[src/rtl/seg_scan_ctrl_if.sv]
//-----------------------------------------------------------------------------
// seg_scan_ctrl_if
//
// Purpose : valid/ready load channel for seg_scan_ctrl. One transfer happens on
//           each rising clock edge where load_valid and load_ready are both high.
//
// Signals :
//   load_valid  source -> ctrl  load_data is valid this cycle
//   load_ready  ctrl -> source  controller can accept a load this cycle
//   load_data   source -> ctrl  packed nibbles, bits [3:0] are digit 0
//
// Modports: master (value source), slave (seg_scan_ctrl).
//-----------------------------------------------------------------------------
interface seg_scan_ctrl_if #(
  parameter int NUM_DIGITS = 4
);

  logic                    load_valid;
  logic                    load_ready;
  logic [4*NUM_DIGITS-1:0] load_data;

  modport master (
    output load_valid,
    output load_data,
    input  load_ready
  );

  modport slave (
    input  load_valid,
    input  load_data,
    output load_ready
  );

endinterface : seg_scan_ctrl_if

[src/rtl/seg_scan_ctrl.sv]
//-----------------------------------------------------------------------------
// seg_scan_ctrl
//
// Purpose : time-multiplexing scan controller for a common-anode, multi-digit
//           seven-segment display. It shows a packed hex value one digit at a
//           time on a shared active-low segment bus, with an active-low anode
//           select. Every digit slot is REFRESH_DIV cycles long: a dwell period
//           followed by GUARD cycles with all anodes off, which suppresses
//           ghosting. New values arrive through a valid/ready channel, wait in a
//           shadow register, and are copied to the displayed value only at a
//           frame boundary, so a frame never shows a mix of two values.
//
// Ports   :
//   clk         in   single clock, rising edge
//   rst         in   synchronous reset, active low
//   lb          if   load channel (seg_scan_ctrl_if.slave)
//   seg         out  segment bus {g,f,e,d,c,b,a}, active low, registered
//   an          out  anode enables, active low, one-hot-low or all high, registered
//   frame_tick  out  one-cycle pulse on the last cycle of each frame, registered
//
// Build option:
//   SEG_LZ_BLANK_EN  when defined, leading zeros are blanked (digit 0 never).
//
// Output timing: the outputs are registered from the counter state, so they
// trail cnt/digit by one cycle. The reset cycle shows blank, and the first
// cycle after reset is released shows cnt==0 of digit 0. frame_tick is high in
// the cycle that follows the boundary edge. That cycle is the last cycle of the
// displayed frame.
//-----------------------------------------------------------------------------
module seg_scan_ctrl #(
  parameter int NUM_DIGITS  = 4,
  parameter int REFRESH_DIV = 50000,
  parameter int GUARD       = 2
) (
  input  logic                  clk,
  input  logic                  rst,
  seg_scan_ctrl_if.slave        lb,
  output logic [6:0]            seg,
  output logic [NUM_DIGITS-1:0] an,
  output logic                  frame_tick
);

  //---------------------------------------------------------------------------
  // Derived constants
  //---------------------------------------------------------------------------
  localparam int CNT_W = (REFRESH_DIV > 1) ? $clog2(REFRESH_DIV) : 1;
  localparam int DIG_W = (NUM_DIGITS  > 1) ? $clog2(NUM_DIGITS)  : 1;
  localparam int VAL_W = 4 * NUM_DIGITS;

  localparam logic [CNT_W-1:0] CNT_LAST = CNT_W'(REFRESH_DIV - 1);
  localparam logic [DIG_W-1:0] DIG_LAST = DIG_W'(NUM_DIGITS - 1);

  localparam logic [6:0] SEG_BLANK = 7'b111_1111;

  // Parameter legality, checked at elaboration.
  generate
    if (NUM_DIGITS < 1 || NUM_DIGITS > 8) begin : g_bad_digits
      $error("seg_scan_ctrl: NUM_DIGITS must be 1..8");
    end
    if (GUARD < 0 || REFRESH_DIV < GUARD + 1) begin : g_bad_timing
      $error("seg_scan_ctrl: need GUARD >= 0 and REFRESH_DIV >= GUARD+1");
    end
  endgenerate

  typedef enum logic {
    ST_SHOW  = 1'b0,
    ST_GUARD = 1'b1
  } state_e;

  //---------------------------------------------------------------------------
  // Hex to active-low segment pattern {g,f,e,d,c,b,a}
  //---------------------------------------------------------------------------
  function automatic logic [6:0] decode(input logic [3:0] nib);
    logic [6:0] s;
    unique case (nib)
      4'h0: s = 7'b100_0000;
      4'h1: s = 7'b111_1001;
      4'h2: s = 7'b010_0100;
      4'h3: s = 7'b011_0000;
      4'h4: s = 7'b001_1001;
      4'h5: s = 7'b001_0010;
      4'h6: s = 7'b000_0010;
      4'h7: s = 7'b111_1000;
      4'h8: s = 7'b000_0000;
      4'h9: s = 7'b001_0000;
      4'hA: s = 7'b000_1000;
      4'hB: s = 7'b000_0011;
      4'hC: s = 7'b100_0110;
      4'hD: s = 7'b010_0001;
      4'hE: s = 7'b000_0110;
      default: s = 7'b000_1110; // F
    endcase
    return s;
  endfunction

  //---------------------------------------------------------------------------
  // Registers
  //---------------------------------------------------------------------------
  state_e                  state_q,       state_d;
  logic [CNT_W-1:0]        cnt_q,         cnt_d;
  logic [DIG_W-1:0]        digit_q,       digit_d;
  logic [VAL_W-1:0]        active_q,      active_d;
  logic [VAL_W-1:0]        shadow_q,      shadow_d;
  logic                    shadow_full_q, shadow_full_d;
  logic                    run_q;         // low only in the cycle after reset
  logic [6:0]              seg_q,         seg_d;
  logic [NUM_DIGITS-1:0]   an_q,          an_d;
  logic                    frame_tick_q,  frame_tick_d;

  logic cnt_wrap;
  logic boundary;
  logic accept;
  logic lz_blank;

  //---------------------------------------------------------------------------
  // Slot counter and digit index
  //---------------------------------------------------------------------------
  // NOTE: every always_comb output gets a default at the top so that no path
  // leaves it unassigned; an unassigned path would infer a latch.
  always_comb begin
    cnt_wrap = (cnt_q == CNT_LAST);
    boundary = cnt_wrap && (digit_q == DIG_LAST);
    cnt_d    = cnt_q + CNT_W'(1);
    digit_d  = digit_q;
    if (cnt_wrap) begin
      cnt_d   = '0;
      digit_d = (digit_q == DIG_LAST) ? '0 : digit_q + DIG_W'(1);
    end
  end

  //---------------------------------------------------------------------------
  // Load handshake and frame-boundary commit
  //---------------------------------------------------------------------------
  // run_q keeps load_ready low in the cycle after reset, even when rst has
  // already returned high during that cycle.
  assign lb.load_ready = rst & run_q & ~shadow_full_q;
  assign accept        = lb.load_valid & lb.load_ready;

  always_comb begin
    active_d      = active_q;
    shadow_d      = shadow_q;
    shadow_full_d = shadow_full_q;
    // Commit only what was already waiting. A load accepted on the boundary
    // edge finds shadow_full_q low, so it goes to shadow and waits a frame.
    if (boundary && shadow_full_q) begin
      active_d      = shadow_q;
      shadow_full_d = 1'b0;
    end
    // accept implies shadow_full_q == 0, so it never collides with a commit.
    if (accept) begin
      shadow_d      = lb.load_data;
      shadow_full_d = 1'b1;
    end
  end

  //---------------------------------------------------------------------------
  // FSM, process 1 of 3: state register (tracks cnt_q)
  //---------------------------------------------------------------------------
  // NOTE: sequential state uses non-blocking assignments, so every flop samples
  // pre-edge values no matter how the blocks are ordered.
  always_ff @(posedge clk) begin
    if (!rst) state_q <= ST_SHOW;
    else      state_q <= state_d;
  end

  //---------------------------------------------------------------------------
  // FSM, process 2 of 3: next state. The state is a function of the counter.
  // With GUARD == 0 the threshold equals REFRESH_DIV, so ST_GUARD never occurs.
  //---------------------------------------------------------------------------
  always_comb begin
    state_d = ST_SHOW;
    if (int'(cnt_d) >= REFRESH_DIV - GUARD) state_d = ST_GUARD;
  end

  //---------------------------------------------------------------------------
  // Leading-zero blanking: the current digit is blank when it and every more
  // significant nibble are zero. Digit 0 always shows.
  //---------------------------------------------------------------------------
`ifdef SEG_LZ_BLANK_EN
  always_comb begin
    lz_blank = (digit_q != '0);
    for (int i = 0; i < NUM_DIGITS; i++) begin
      if (i >= int'(digit_q) && active_q[4*i +: 4] != 4'h0) lz_blank = 1'b0;
    end
  end
`else
  assign lz_blank = 1'b0;
`endif

  //---------------------------------------------------------------------------
  // FSM, process 3 of 3: output decode, registered below for glitch-free pins
  //---------------------------------------------------------------------------
  always_comb begin
    seg_d        = SEG_BLANK;
    an_d         = '1;
    frame_tick_d = boundary;
    unique case (state_q)
      ST_SHOW: begin
        if (!lz_blank) begin
          an_d  = ~(NUM_DIGITS'(1) << digit_q);
          seg_d = decode(active_q[4*digit_q +: 4]);
        end
      end
      default: begin
        seg_d = SEG_BLANK;
        an_d  = '1;
      end
    endcase
  end

  //---------------------------------------------------------------------------
  // Control and output registers
  //---------------------------------------------------------------------------
  always_ff @(posedge clk) begin
    if (!rst) begin
      cnt_q         <= '0;
      digit_q       <= '0;
      active_q      <= '0;
      shadow_full_q <= 1'b0;
      run_q         <= 1'b0;
      seg_q         <= SEG_BLANK;
      an_q          <= '1;
      frame_tick_q  <= 1'b0;
    end else begin
      cnt_q         <= cnt_d;
      digit_q       <= digit_d;
      active_q      <= active_d;
      shadow_full_q <= shadow_full_d;
      run_q         <= 1'b1;
      seg_q         <= seg_d;
      an_q          <= an_d;
      frame_tick_q  <= frame_tick_d;
    end
  end

  // NOTE: shadow_q holds data only. Clearing shadow_full_q in reset is enough
  // to discard it, so this register has no reset.
  always_ff @(posedge clk) begin
    shadow_q <= shadow_d;
  end

  assign seg        = seg_q;
  assign an         = an_q;
  assign frame_tick = frame_tick_q;

endmodule : seg_scan_ctrl
[src/flat_wrapper.sv]
// flat-port wrapper written by rule: the top's interface ports become plain ports
module seg_scan_ctrl_flat 
#(
  parameter int NUM_DIGITS  = 4,
  parameter int REFRESH_DIV = 50000,
  parameter int GUARD       = 2
)
  (clk, rst, seg, an, frame_tick, lb_load_valid, lb_load_data, lb_load_ready);
  seg_scan_ctrl_if #(.NUM_DIGITS(NUM_DIGITS)) lb_i ();
  input  logic clk;
  input  logic rst;
  output logic [6:0] seg;
  output logic [NUM_DIGITS-1:0] an;
  output logic frame_tick;
  input wire logic [$bits(lb_i.load_valid)-1:0] lb_load_valid;
  input wire logic [$bits(lb_i.load_data)-1:0] lb_load_data;
  output wire logic [$bits(lb_i.load_ready)-1:0] lb_load_ready;
  assign lb_i.load_valid = lb_load_valid;
  assign lb_i.load_data = lb_load_data;
  assign lb_load_ready = lb_i.load_ready;
  seg_scan_ctrl #(.NUM_DIGITS(NUM_DIGITS), .REFRESH_DIV(REFRESH_DIV), .GUARD(GUARD)) u_core (.clk(clk), .rst(rst), .lb(lb_i), .seg(seg), .an(an), .frame_tick(frame_tick));
endmodule
[config.mk]
export PLATFORM = ihp-sg13g2
export DESIGN_NAME = seg_scan_ctrl_flat
export DESIGN_NICKNAME = d
export VERILOG_FILES = /design/src/rtl/seg_scan_ctrl_if.sv /design/src/rtl/seg_scan_ctrl.sv /design/src/flat_wrapper.sv
export SDC_FILE = /design/constraint.sdc
export NUM_CORES = 1
export LEC_CHECK = 0
export BUFFER_PORTS_ARGS = -buffer_cell sg13g2_buf_2
export CORE_ASPECT_RATIO = 1.1
export CORE_MARGIN = 22
export CORE_UTILIZATION = 62
export DETAILED_ROUTE_END_ITERATION = 7
export PLACE_DENSITY_LB_ADDON = 0.25
export RECOVER_POWER = 100
export SLEW_MARGIN = 20
export SYNTH_ARGS = -nofsm -noshare
export SYNTH_HDL_FRONTEND = slang
export SYNTH_SLANG_ARGS = --single-unit
export TNS_END_PERCENT = 5
[constraint.sdc]
create_clock -name clk -period 2 [get_ports clk]
set_input_delay 0.6 -clock clk [delete_from_list [all_inputs] [get_ports clk]]
set_output_delay 0.6 -clock clk [all_outputs]
set_load 0.02 [all_outputs]
# == After elaboration in Yosys (flattened, before gate mapping) ==
# Memories as Yosys holds them, arrays and structs flattened. A register that Yosys moved wholly into a read port is not among the register bits.
# Index checks and enable logic that the tools add are counted.
# classes
reduce_logical,4
addsub,2
n_eq_ne,2
n_shift,2
bitwise_logic,6
order_cmp,1
muxes,6
# op_table
operator,count
$add A16 B1 Y16 const B,1
$eq A16 B16 Y1 const B,1
$ge A16 B16 Y1 const B,1
$mux W16,1
$shiftx A16 B5 Y4,1
$mux W1,4
$not A4 Y4,1
$shl A1 B2 Y4 const A,1
$and A1 B1 Y1,3
$add A2 B1 Y2 const B,1
$eq A2 B2 Y1 const B,1
$logic_and A1 B1 Y1,2
$mux W2,1
$not A1 Y1,2
$reduce_bool A2 Y1,1
$reduce_or A2 Y1,1
# word_totals
mem_bits_ro,112
word_cells,33
regBits,58
memories,1
out_inout_bits,13
# mem_list
memory,depth,width,rd,rd_ports_with_merged_regs,write_ports,line_no,source
(name not given),16,7,1,1,0,seg_scan_ctrl.sv:75,unique case (nib)

# == Longest topological paths before layout ==
# Gate-level depths: netlist of run 1.
# logic_depth
depth_word,5
mapped_depth,8
ltp_nobuf,5

# == Worst setup path before layout of run 1 ==
# No wires, ideal clock.
# synth_timing
path_kind,input to register
from,in rst
to,reg u_core.shadow_q[10]
path_stages,7
t_arrival_ns,1.490
slack_ns,0.389
setup_time_ns,0.122
cell_sequence,buf_2 nand2_1 nor2_1 and2_1 buf_2 buf_2 mux2_1
# synth_via
elab_chain_len,3
# synth_rtl
element,line_no,source
from (decl),flat_wrapper.sv:11,input logic rst;
$and A1 B1 Y1 (2 in a row),seg_scan_ctrl.sv:136,assign lb.load_ready = rst & run_q & ~shadow_full_q;
named net lb_load_ready,flat_wrapper.sv:17,output wire logic [$bits(lb_i.load_ready)-1:0] lb_load_ready;
$and A1 B1 Y1,seg_scan_ctrl.sv:137,assign accept = lb.load_valid & lb.load_ready;
to (signal assigned),seg_scan_ctrl.sv:239,shadow_q <= shadow_d;
to (decl),seg_scan_ctrl.sv:103,"logic [VAL_W-1:0] shadow_q, shadow_d;"
# The timed path passes the listed nets, and every way through them passes these cells.
# A chain may end at the register's enable or synchronous reset.

# == Final worst setup path of run 1 ==
# layout_timing
from,in rst
to,out lb_load_ready
# layout_via
elab_chain_len,2
# layout_rtl
element,line_no
$and A1 B1 Y1 (2 in a row),seg_scan_ctrl.sv:136
to (decl),flat_wrapper.sv:17
# No other way between the ends.

==> results by group, run 1 <==
Timing
  – Fin crit share: 81.3%
  – Pins over their fanout limit: 1
  – Worst rel slew slack: between 80% and 90%
  – Final min period: ~1.6 ns
  – Hold Vio Cnt, Final: 0
  – Worst Skew: approximately 0.0028 ns
  – Pins over their slew limit: 0
  – RSZ-0062 raised after global routing: no
  – TNS Setup: 0 ns
  – Actual slew at the worst max-slew pin: 0.410 ns
  – FMAX: 615 MHz
  – Setup-failing EPs final: 0

Floorplanning
  – Row count: 25
  – Tap cells: 0
  – Core ar.: 8440 um2
  – Initial core utilization: 65.1%
  – Die Wd: 134 um
  – Boundary pin count: 32
  – Die Ht: roughly 140 um
  – DIE AREA: 19100 um2

Worst setup path
  – Worst Path Required: 1.40 ns
  – Worst setup EP type: output pin
  – Worst Path Arrival: 1.03 ns
  – Type of origin of the critical path: input port
  – Critical path peak fanout: 6
  – Setup CP Type: input port to output pin

Drt
  – Wl on Metal2: 4.50 mm
  – # DRC: 0
  – Vias per cell: 4.99
  – Initial DRC count: 113
  – Vias: 1925
  – Antenna Nets Post-Route: 0
  – Final WL: 7.80 mm
  – WL Metal4: 82 um
  – Drt pass-1 iters: 4
  – Routed wl Metal3: 3.22 mm
  – Detailed-route wire length per cell: 20.2 um

Synthesis
  – Largest area contributor in the netlist: dfrbpq_1
  – Synthesized area per cell: ~21 um2
  – Top cells by area, synth: dfrbpq_1, mux2_1, and2_1
  – Mapped Cells: around 260
  – Post-synthesis sequential area ratio: 57.9%
  – Yosys cell types: 35
  – Count leader, synth: dfrbpq_1
  – Synth Cell Area: about 5500 um2
  – Most instantiated cells after synthesis: dfrbpq_1, and2_1, mux2_1
  – Yosys reg bits: 65
  – Yosys top cell area share: 57.9%
  – Top FF cell, synth: dfrbpq_1
  – Yosys warnings: 1

Final layout
  – Area added between synthesis and finish: 20.4%
  – Share of layout cells above drive strength 1: a little over a tenth
  – Post-layout util: roughly 78%
  – Non-Filler Cell Area, Final: 6620 um2
  – Layout Nets: between 300 and 400
  – Antenna cells: 0

Placed design
  – Post-DP HPWL: 6.04 mm
  – Placed Area: 6190 um2
  – IO buf count: 31
  – Routability cong.: between 0.4 and 0.5

Clock tree
  – CTS tree: built
  – CTS H-tree lvls: 4
  – CTS resizes: 0
  – Clock Pin Slew Worst Setup and Hold Paths: ~0.03 ns
  – Setup Buffers After CTS: 0
  – Worst-Skew Late Latency: 0.33 ns
  – CTS buffer count: 17
  – Clk sink count: 65
  – CTS root buf: buf_4
  – CTS Hold Bufs: 0
  – CTS max path bufs: 2

Run
  – MaxCap Viol Count: 0

Global route
  – Initial antenna violation count: 0
  – GRT Resource Usage Total: 6.27%
  – Metal3 Use GR: 9.13%
  – First-pass GRT wire length: ~13 mm
  – Pin count of the biggest net entering global routing: 17
  – GRT busiest layer: Metal2
  – Vias in the first global route: around 2000
  – Gr ovfl total: 0
  – Metal4 usage in global routing: 0%
  – Metal2 Usage GRT: 17.0%

Status
  – Status: finished, violations left
  – Failing checks: max-fanout violations

Power and ir drop
  – Total power: 2980 uW
  – Leak: 0.157 uW
  – Max rail drop VDD: approximately 2.9 mV
  – PwrDens: 450 nW/um2

Worst hold path
  – Worst hold path class: register to register
path summary, 6_finish.rpt:
path	startpoint	cells past startpoint	slack [ns]	end
worst max register to register	u_core.cnt_q[8]	7	0.48	u_core.active_q[15]
worst min register to register	u_core.shadow_q[15]	1	0.32	u_core.shadow_q[15]
worst max-delay path	rst	4	0.37	lb_load_ready
worst min-delay path	u_core.shadow_q[15]	1	0.32	u_core.shadow_q[15]
per-stage QoR:
step           hold slack (ns)  std cells  setup WS (ns)
6_report                 0.318        386          0.374
3_3_place_gp             0.305        354          0.419
4_1_cts                  0.317        386          0.437
2_1_floorplan            0.282        321          0.389
5_1_grt                  0.326        386          0.292
3_5_place_dp             0.308        354          0.404
sequential cells by signal, summed over array words and instances (netlist names):
name and flops:
u_core.run_q 1, u_core.seg 7, u_core.digit_q 2, u_core.shadow_full_q 1, u_core.active_q 16, u_core.cnt_q 16
u_core.shadow_q 16, u_core.state_q 1, u_core.frame_tick 1, u_core.an 4
layer usage:
layer,up-vias,part of all wire (%)
Metal1,1109,-
Metal2,795,58
Metal3,21,41
Metal4,0,1.1
Metal5,-,0
worst max-delay path, cell delays in order:
cell and delay [ns]:
buf_1 0.10, nand2_1 0.07, nor2_1 0.11, buf_1 0.15
cell type report:
class / count / area [um2]
tie cells: 65 / 472
flip-flops and latches: 65 / 3180
fillers: 329 / 1820
inverters: 5 / 27.2
repair buffers: 46 / 365
clock buffers: 17 / 392
multi-input cells: 173 / 2090
clock inverters: 15 / 81.6
cells by family (layout without fill, tap and decap cells):
family          after synthesis  after routing  share of synthesized area, %
compound gates               14             14                          2.51
xor+xnor                     18             18                          4.75
buf+inv                      18             83                          3.50
flops                        65             65                          57.9
mux                          37             37                          13.9
other cells                   1             65                         0.132
simple gates                104            104                          17.3
layout by cell type, fill, tap and decap left out, drive strengths merged, types with 6 or more instances in the layout:
master	instances
tiehi	65
a21oi	6
xor2	8
nand4	7
inv	20
mux2	33
xnor2	10
nor2b	10
nand2	15
and2	31
buf	63
nor2	15
nand3	8
dfrbpq	65
power breakdown:
group,total [uW],internal [uW],switching (uW)
Clock,997,625,372
Combinational,104,56.8,47.6
Sequential,1880,1850,30.5
Power figures use the tool's default switching activity.
==> run 2: changes to the inputs <==
--- a/config.mk
+++ b/config.mk
@@ -5,10 +5,11 @@
 export SDC_FILE = /design/constraint.sdc
 export NUM_CORES = 1
 export LEC_CHECK = 0
+export ABC_AREA = 1
 export BUFFER_PORTS_ARGS = -buffer_cell sg13g2_buf_2
 export CORE_ASPECT_RATIO = 1.1
 export CORE_MARGIN = 22
-export CORE_UTILIZATION = 62
+export CORE_UTILIZATION = 57
 export DETAILED_ROUTE_END_ITERATION = 7
 export PLACE_DENSITY_LB_ADDON = 0.25
 export RECOVER_POWER = 100
==> constraint.sdc (replaced) <==
create_clock -name clk -period 1.5 [get_ports clk]
set_input_delay 0.45 -clock clk [delete_from_list [all_inputs] [get_ports clk]]
set_output_delay 0.45 -clock clk [all_outputs]
set_load 0.02 [all_outputs]
==> results by group, run 2 <==
Status
  – Status: finished, violations left
  – Failing checks: max-fanout violations

Drt
  – # DRC: 0 (unchanged)
  – WL Metal4: 140 um (+71%)
  – Vias per cell: 4.96 (-0.56%)
  – Final WL: 8.13 mm (+4.2%)
  – Drt pass-1 iters: 4 (unchanged)
  – Routed wl Metal3: 3.44 mm (+6.8%)
  – Vias: 2306 (+20%)
  – Initial DRC count: 50 (-56%)
  – Wl on Metal2: 4.55 mm (+1.2%)
  – Detailed-route wire length per cell: 17.5 um (-13%)
  – Antenna Nets Post-Route: 0 (unchanged)

Global route
  – First-pass GRT wire length: 13.3 mm (+5.2%)
  – GRT Resource Usage Total: 6.10% (-0.17 points)
  – Initial antenna violation count: 0 (unchanged)
  – Vias in the first global route: 2280 (+12%)
  – Gr ovfl total: 0 (unchanged)
  – Pin count of the biggest net entering global routing: 17 (unchanged)

Timing
  – RSZ-0062 raised after global routing: yes
  – Fin crit share: between 90% and 100%
  – Worst Skew: 0.00881 ns (+0.00603 ns)
  – TNS Setup: 0 ns (unchanged)
  – Final min period: around 1.4 ns
  – Actual slew at the worst max-slew pin: 0.246 ns (-0.164 ns)
  – FMAX: 707 MHz
  – Final WS setup: 0.0853 ns (-0.288 ns)
  – Hold Vio Cnt, Final: 0 (unchanged)
  – Final hold slack: 0.252 ns (-0.0658 ns)
  – Pins over their slew limit: 0 (unchanged)
  – Setup-failing EPs final: 0 (unchanged)
  – Pins over their fanout limit: 1 (unchanged)
  – Worst rel slew slack: 90.2% (+6.5 points)

Worst setup path
  – WP buf/inv: 1 (-1)
  – Type of origin of the critical path: register
  – CP top delay family: simple AND/OR/NAND/NOR gates
  – Worst setup EP type: register
  – Setup CP Type: register to register
  – R2r setup slk: 0.09 ns (-0.39 ns)
  – Worst Path Required: 1.71 ns (+0.31 ns)
  – Largest stage delay on the critical path: 0.22 ns (+0.07 ns)
  – Critical Path Most Common Cell: nand4_1
  – Worst Path Arrival: 1.62 ns (+0.59 ns)
  – CP max-delay cell: dfrbpq_1
  – Cells along the critical path: nand2_2, nor2_2, nand4_1, nor3_2, nand4_1, buf_1, o21ai_1, nand3_1, nor2_1
  – Setup crit start: u_core.cnt_q[0]
  – RR Startpoint: u_core.cnt_q[0]
  – Critical path peak fanout: 4 (-2)

Clock tree
  – Worst-Skew Late Latency: 0.34 ns (about the same)
  – Setup Buffers After CTS: 0 (unchanged)
  – CTS Hold Bufs: 0 (unchanged)
  – CTS tree: built
  – CTS max path bufs: 2 (unchanged)
  – CTS root buf: buf_4
  – Clock Pin Slew Worst Setup and Hold Paths: 0.03 ns (about the same)
  – CTS buffer count: 17 (unchanged)
  – CTS H-tree lvls: 4 (unchanged)
  – Clk sink count: 65 (unchanged)

Run
  – MaxCap Viol Count: 0 (unchanged)

Floorplanning
  – Initial core utilization: 58.6% (-6.5 points)
  – DIE AREA: 19700 um2 (+3.1%)
  – Tap cells: 0 (unchanged)
  – Core ar.: 9010 um2 (+6.8%)
  – Die Ht: 145 um (+1.6%)
  – Die Wd: 136 um (+1.5%)
  – Boundary pin count: 32 (unchanged)
  – Row count: 26 (+4.0%)

Synthesis
  – Most instantiated cells after synthesis: dfrbpq_1, nor2_1, inv_1
  – Synthesized area per cell: 16.3 um2 (-24%)
  – Top FF cell, synth: dfrbpq_1
  – Mapped Cells: 325 (+26%)
  – Synth Cell Area: 5280 um2 (-3.9%)
  – Simple logic cell fraction of the synthesized area: 20.6% (+3.3 points)
  – Post-synthesis sequential area ratio: 60.3% (+2.3 points)
  – Combinational family with the most area after synthesis: simple AND/OR/NAND/NOR gates
  – Top cells by area, synth: dfrbpq_1, nor2_1, a21oi_1
  – Mux contribution to synthesized area: 0% (-14 points)
  – Compound-gate portion of the synthesized area: 11.2% (+8.7 points)
  – Yosys top cell area share: 60.3% (+2.3 points)
  – Yosys reg bits: 65 (unchanged)
  – Count leader, synth: dfrbpq_1
  – Yosys cell types: 21 (-40%)
  – Xor/xnor cell area share of the yosys netlist: 2.20% (-2.6 points)
  – Yosys warnings: 1 (unchanged)
  – Largest area contributor in the netlist: dfrbpq_1

Placed design
  – Routability cong.: 0.505 (+2.8%)
  – IO buf count: 31 (unchanged)
  – Post-DP HPWL: 6.29 mm (+4.2%)
  – Pre-CTS WS: 0.0425 ns (-0.362 ns)

Power and ir drop
  – Leak: 0.186 uW (+19%)
  – Max rail drop VDD: 5.65 mV (+97%)
  – Total power: 3910 uW (+31%)
  – PwrDens: 595 nW/um2 (+32%)

Final layout
  – Commonest non-fill, non-tap cells in the layout: dfrbpq_1, tiehi, inv_1, nor2_1, nand2_1
  – Register area: 3180 um2 (unchanged)
  – Share of layout cells above drive strength 1: 9.25% (-1.6 points)
  – Antenna cells: 0 (unchanged)
  – Largest regs: u_core.active_q x16, u_core.cnt_q x16, u_core.shadow_q x16
  – Fill cells: 411 (+25%)
  – Multi-input logic area: 1800 um2 (-14%)
  – Area added between synthesis and finish: 24.6%
  – Layout Nets: 471 (+20%)

Worst hold path
  – Worst hold path class: input port to register
  – Worst hold start: rst
run 2: changes by cell type in the layout (fill, tap and decap cells not counted), moves of 23 or more:
cell / delta
nand2_1: +23
inv_1: +36
mux2_1: -27
and2_1: -25
a21oi_1: +29
nor2_1: +39
o21ai_1: +25
run 2: power breakdown:
part	internal, uW	switching, uW
Clock	833	492
Combinational	49.1	96.9
Sequential	2430	17.3
Total	3310	606
run 2: final timing paths:
kind | end | depth (start not counted)
setup / recovery | u_core.state_q | 9
hold / removal | u_core.run_q | 1
setup reg to reg | u_core.state_q | 9
hold reg to reg | u_core.shadow_q[6] | 2
run 2: metrics by stage:
step	cells	utilization [%]	cell area, um2
floorplan	389	-	5750
global placement	433	67.9	6120
detailed placement	433	67.9	6120
CTS	465	73.2	6600
global route	465	73.0	6580
finish	465	73.0	6580
run 2: worst reg2reg max path, stage delays in order, from the launching register on:
cell	delay, ns
dfrbpq_1	0.22
nand2_2	0.08
nor2_2	0.09
nand4_1	0.16
nor3_2	0.15
nand4_1	0.11
buf_1	0.13
o21ai_1	0.15
nand3_1	0.13
nor2_1	0.06
run 2: final cells by class:
class / instances / area share (%)
Clock buffer: 17 / 5.96
Clock inverter: 15 / 1.24
Inverter: 41 / 3.39
Multi-Input combinational cell: 208 / 27.4
Sequential cell: 65 / 48.4
Tie cell: 65 / 7.17
Timing Repair Buffer: 54 / 6.48
run 2: logic make-up after synthesis:
group	count (synthesis)
and+or+nand+nor	135
AOI/OAI and AO/OA	65
DFF	65
buffers and inverters	51
xor gates and xnor gates	8
other	1
run 2: repair_timing:
action,in CTS,in global routing
setup endpoints to repair,1,18
gates resized for setup,1,4
pin swaps,0,0
run 2: per-layer routing:
layer   part of all wire, %  track usage [%]  vias to the layer above
Metal5                    0                0                        -
Metal4                  1.7                0                        0
Metal3                   42             9.20                       32
Metal2                   56             15.9                      977
Metal1                    -                -                     1297
==> run 3: changes to the inputs <==
--- a/config.mk
+++ b/config.mk
@@ -11,6 +11,7 @@
 export CORE_MARGIN = 22
 export CORE_UTILIZATION = 57
 export DETAILED_ROUTE_END_ITERATION = 7
+export GPL_TIMING_DRIVEN = 1
 export PLACE_DENSITY_LB_ADDON = 0.25
 export RECOVER_POWER = 100
 export SLEW_MARGIN = 20
==> constraint.sdc (replaced) <==
create_clock -name clk -period 1.4 [get_ports clk]
set_input_delay 0.42 -clock clk [delete_from_list [all_inputs] [get_ports clk]]
set_output_delay 0.42 -clock clk [all_outputs]
set_load 0.02 [all_outputs]
==> results by group, run 3 (synthesis results as in run 2) <==
Status
  – Status: finished, violations left
  – Failing checks: max-fanout violations

Worst setup path
  – Critical path peak fanout: 7 (+3)
  – Worst setup EP type: register
  – Worst Path Arrival: 1.55 ns (-0.07 ns)
  – R2r setup slk: 0.05 ns (-0.03 ns)
  – Worst Path Required: 1.60 ns (-0.11 ns)
  – Setup CP Type: register to register
  – Type of origin of the critical path: register

Power and ir drop
  – P_sw: 646 uW (+6.5%)
  – Max rail drop VDD: 7.62 mV (+35%)
  – Leak: 0.181 uW (-2.9%)
  – Comb power frac: 3.7% (about the same)
  – Internal power: 3550 uW (+7.2%)
  – Share of power burned in the clock network: 33.8% (about the same)
  – Register share of total power: 62.5% (about the same)
  – PwrDens: 627 nW/um2 (+5.5%)
  – Sw frac: 15.4% (-0.083 points)

Drt
  – Final WL: 8.06 mm (-0.87%)
  – Routed wl Metal3: 3.36 mm (-2.3%)
  – WL Metal4: 221 um (+58%)
  – Detailed-route wire length per cell: 17.1 um (-2.3%)
  – # DRC: 0 (unchanged)
  – Highest routed layer: Metal4
  – Vias: 2371 (+2.8%)
  – Wl on Metal2: 4.48 mm (-1.6%)
  – Antenna Nets Post-Route: 0 (unchanged)
  – Initial DRC count: 86 (+72%)
  – Vias per cell: 5.02 (+1.3%)
  – Drt pass-1 iters: 4 (unchanged)

Clock tree
  – CTS H-tree lvls: 4 (unchanged)
  – Clk sink count: 65 (unchanged)
  – CTS root buf: buf_4
  – CTS max path bufs: 2 (unchanged)
  – CTS buffer count: 17 (unchanged)
  – Clock Pin Slew Worst Setup and Hold Paths: 0.03 ns (about the same)
  – CTS tree: built
  – CTS Hold Bufs: 0 (unchanged)
  – Worst-Skew Late Latency: 0.34 ns (about the same)

Global route
  – Initial antenna violation count: 0 (unchanged)
  – GRT Resource Usage Total: 6.08% (-0.016 points)
  – Pin count of the biggest net entering global routing: 17 (unchanged)
  – Gr ovfl total: 0 (unchanged)
  – First-pass GRT wire length: 13.0 mm (-1.9%)
  – Vias in the first global route: 2300 (+0.88%)

Floorplanning
  – Die Ht: 145 um (unchanged)
  – Core ar.: 9010 um2 (unchanged)
  – Die Wd: 136 um (unchanged)
  – DIE AREA: 19700 um2 (unchanged)
  – Boundary pin count: 32 (unchanged)
  – Tap cells: 0 (unchanged)
  – Row count: 26 (unchanged)
  – Initial core utilization: 58.6% (unchanged)

Timing
  – FMAX: 742 MHz (+5.0%)
  – Setup-failing EPs final: 0 (unchanged)
  – Worst rel slew slack: 88.9% (-1.3 points)
  – RSZ-0062 raised after global routing: yes
  – Worst Skew: 0.00509 ns (-0.00372 ns)
  – Actual slew at the worst max-slew pin: 0.279 ns (+0.0324 ns)
  – Hold Vio Cnt, Final: 0 (unchanged)
  – Fin crit share: 96.2% (+1.9 points)
  – Final min period: 1.35 ns (-0.0675 ns)
  – Pins over their fanout limit: 1 (unchanged)
  – Pins over their slew limit: 0 (unchanged)
  – Final WS setup: 0.0529 ns (-0.0325 ns)

Final layout
  – Fill cells: 414 (+0.73%)
  – Area added between synthesis and finish: 26.5%
  – Commonest non-fill, non-tap cells in the layout: tiehi, dfrbpq_1, inv_1, nor2_1, buf_1
  – Commonest non-fill, non-tap cell in the layout: tiehi
  – Share of layout cells above drive strength 1: 11.7% (+2.4 points)
  – Antenna cells: 0 (unchanged)
  – Largest regs: u_core.active_q x16, u_core.cnt_q x16, u_core.shadow_q x16
  – Post-layout util: 74.2% (+1.1 points)
  – Layout Nets: 478 (+1.5%)

Run
  – MaxCap Viol Count: 0 (unchanged)

Placed design
  – Post-DP HPWL: 6.21 mm (-1.2%)
  – Routability cong.: 0.501 (-0.89%)
  – Pre-CTS WS: 0.0354 ns (-0.00707 ns)
  – IO buf count: 31 (unchanged)

Worst hold path
  – Worst hold path class: input port to register
## run 3: path summary, 6_finish.rpt
kind | from | to | cells after the start
hold / removal | rst | u_core.run_q | 1
hold reg to reg | u_core.cnt_q[0] | u_core.cnt_q[0] | 1
setup reg to reg | u_core.cnt_q[10] | u_core.active_q[6] | 11
setup / recovery | u_core.cnt_q[10] | u_core.active_q[6] | 11
## run 3: metrics by stage
stage | std cells | power (uW) | hold WS (ns) | area (um2) | TNS (ns)
floorplan | 389 | 2740 | 0.260 | 5750 | 0
global placement | 435 | 2790 | 0.270 | 6160 | 0
detailed placement | 435 | 2800 | 0.275 | 6160 | 0
CTS | 467 | 4220 | 0.214 | 6630 | 0
global route | 472 | 4330 | 0.234 | 6680 | -0.247
finish | 472 | 4190 | 0.260 | 6680 | 0
## run 3: area by class of cell
cell class	instances	area [um2]	area share, %
Tie cell	65	472	7.06
Sequential cell	65	3190	47.8
Multi-Input combinational cell	208	1820	27.2
Inverter	41	223	3.34
Timing Repair Buffer	61	503	7.52
Clock buffer	17	392	5.86
Clock inverter	15	81.6	1.22
## run 3: power groups by stage
stage                     Clock, uW  Sequential (uW)  Combinational [uW]
final                          1420             2620                 154
after global routing           1520             2620                 179
after CTS                      1440             2620                 158
after detailed placement          0             2640                 157
after global placement            0             2640                 151
after floorplan                   0             2640                95.4
## run 3: repair_timing
item / 4_1_cts / 5_1_grt
resized for setup: 0 / 12
endpoints found under the setup margin: 0 / 25
setup buffers: 0 / 5
## run 3: worst max-delay path, stage by stage, from the launching register on
cell and delay (ns):
dfrbpq_1 0.21, nor2_1 0.10, nand3_1 0.10, nor2_1 0.12, nand2_2 0.10, nor2_2 0.07, nand2_2 0.06, nor2_1 0.08
buf_4 0.13, buf_1 0.08, o21ai_1 0.07, a21oi_1 0.09
## run 3: per-layer routing
| metal | vias to the layer above | global-route usage, % |
|---|---|---|
| Metal3 | 47 | 9.58 |
| Metal5 | - | 0 |
| Metal2 | 1000 | 15.3 |
| Metal4 | 0 | 0 |
| Metal1 | 1324 | - |
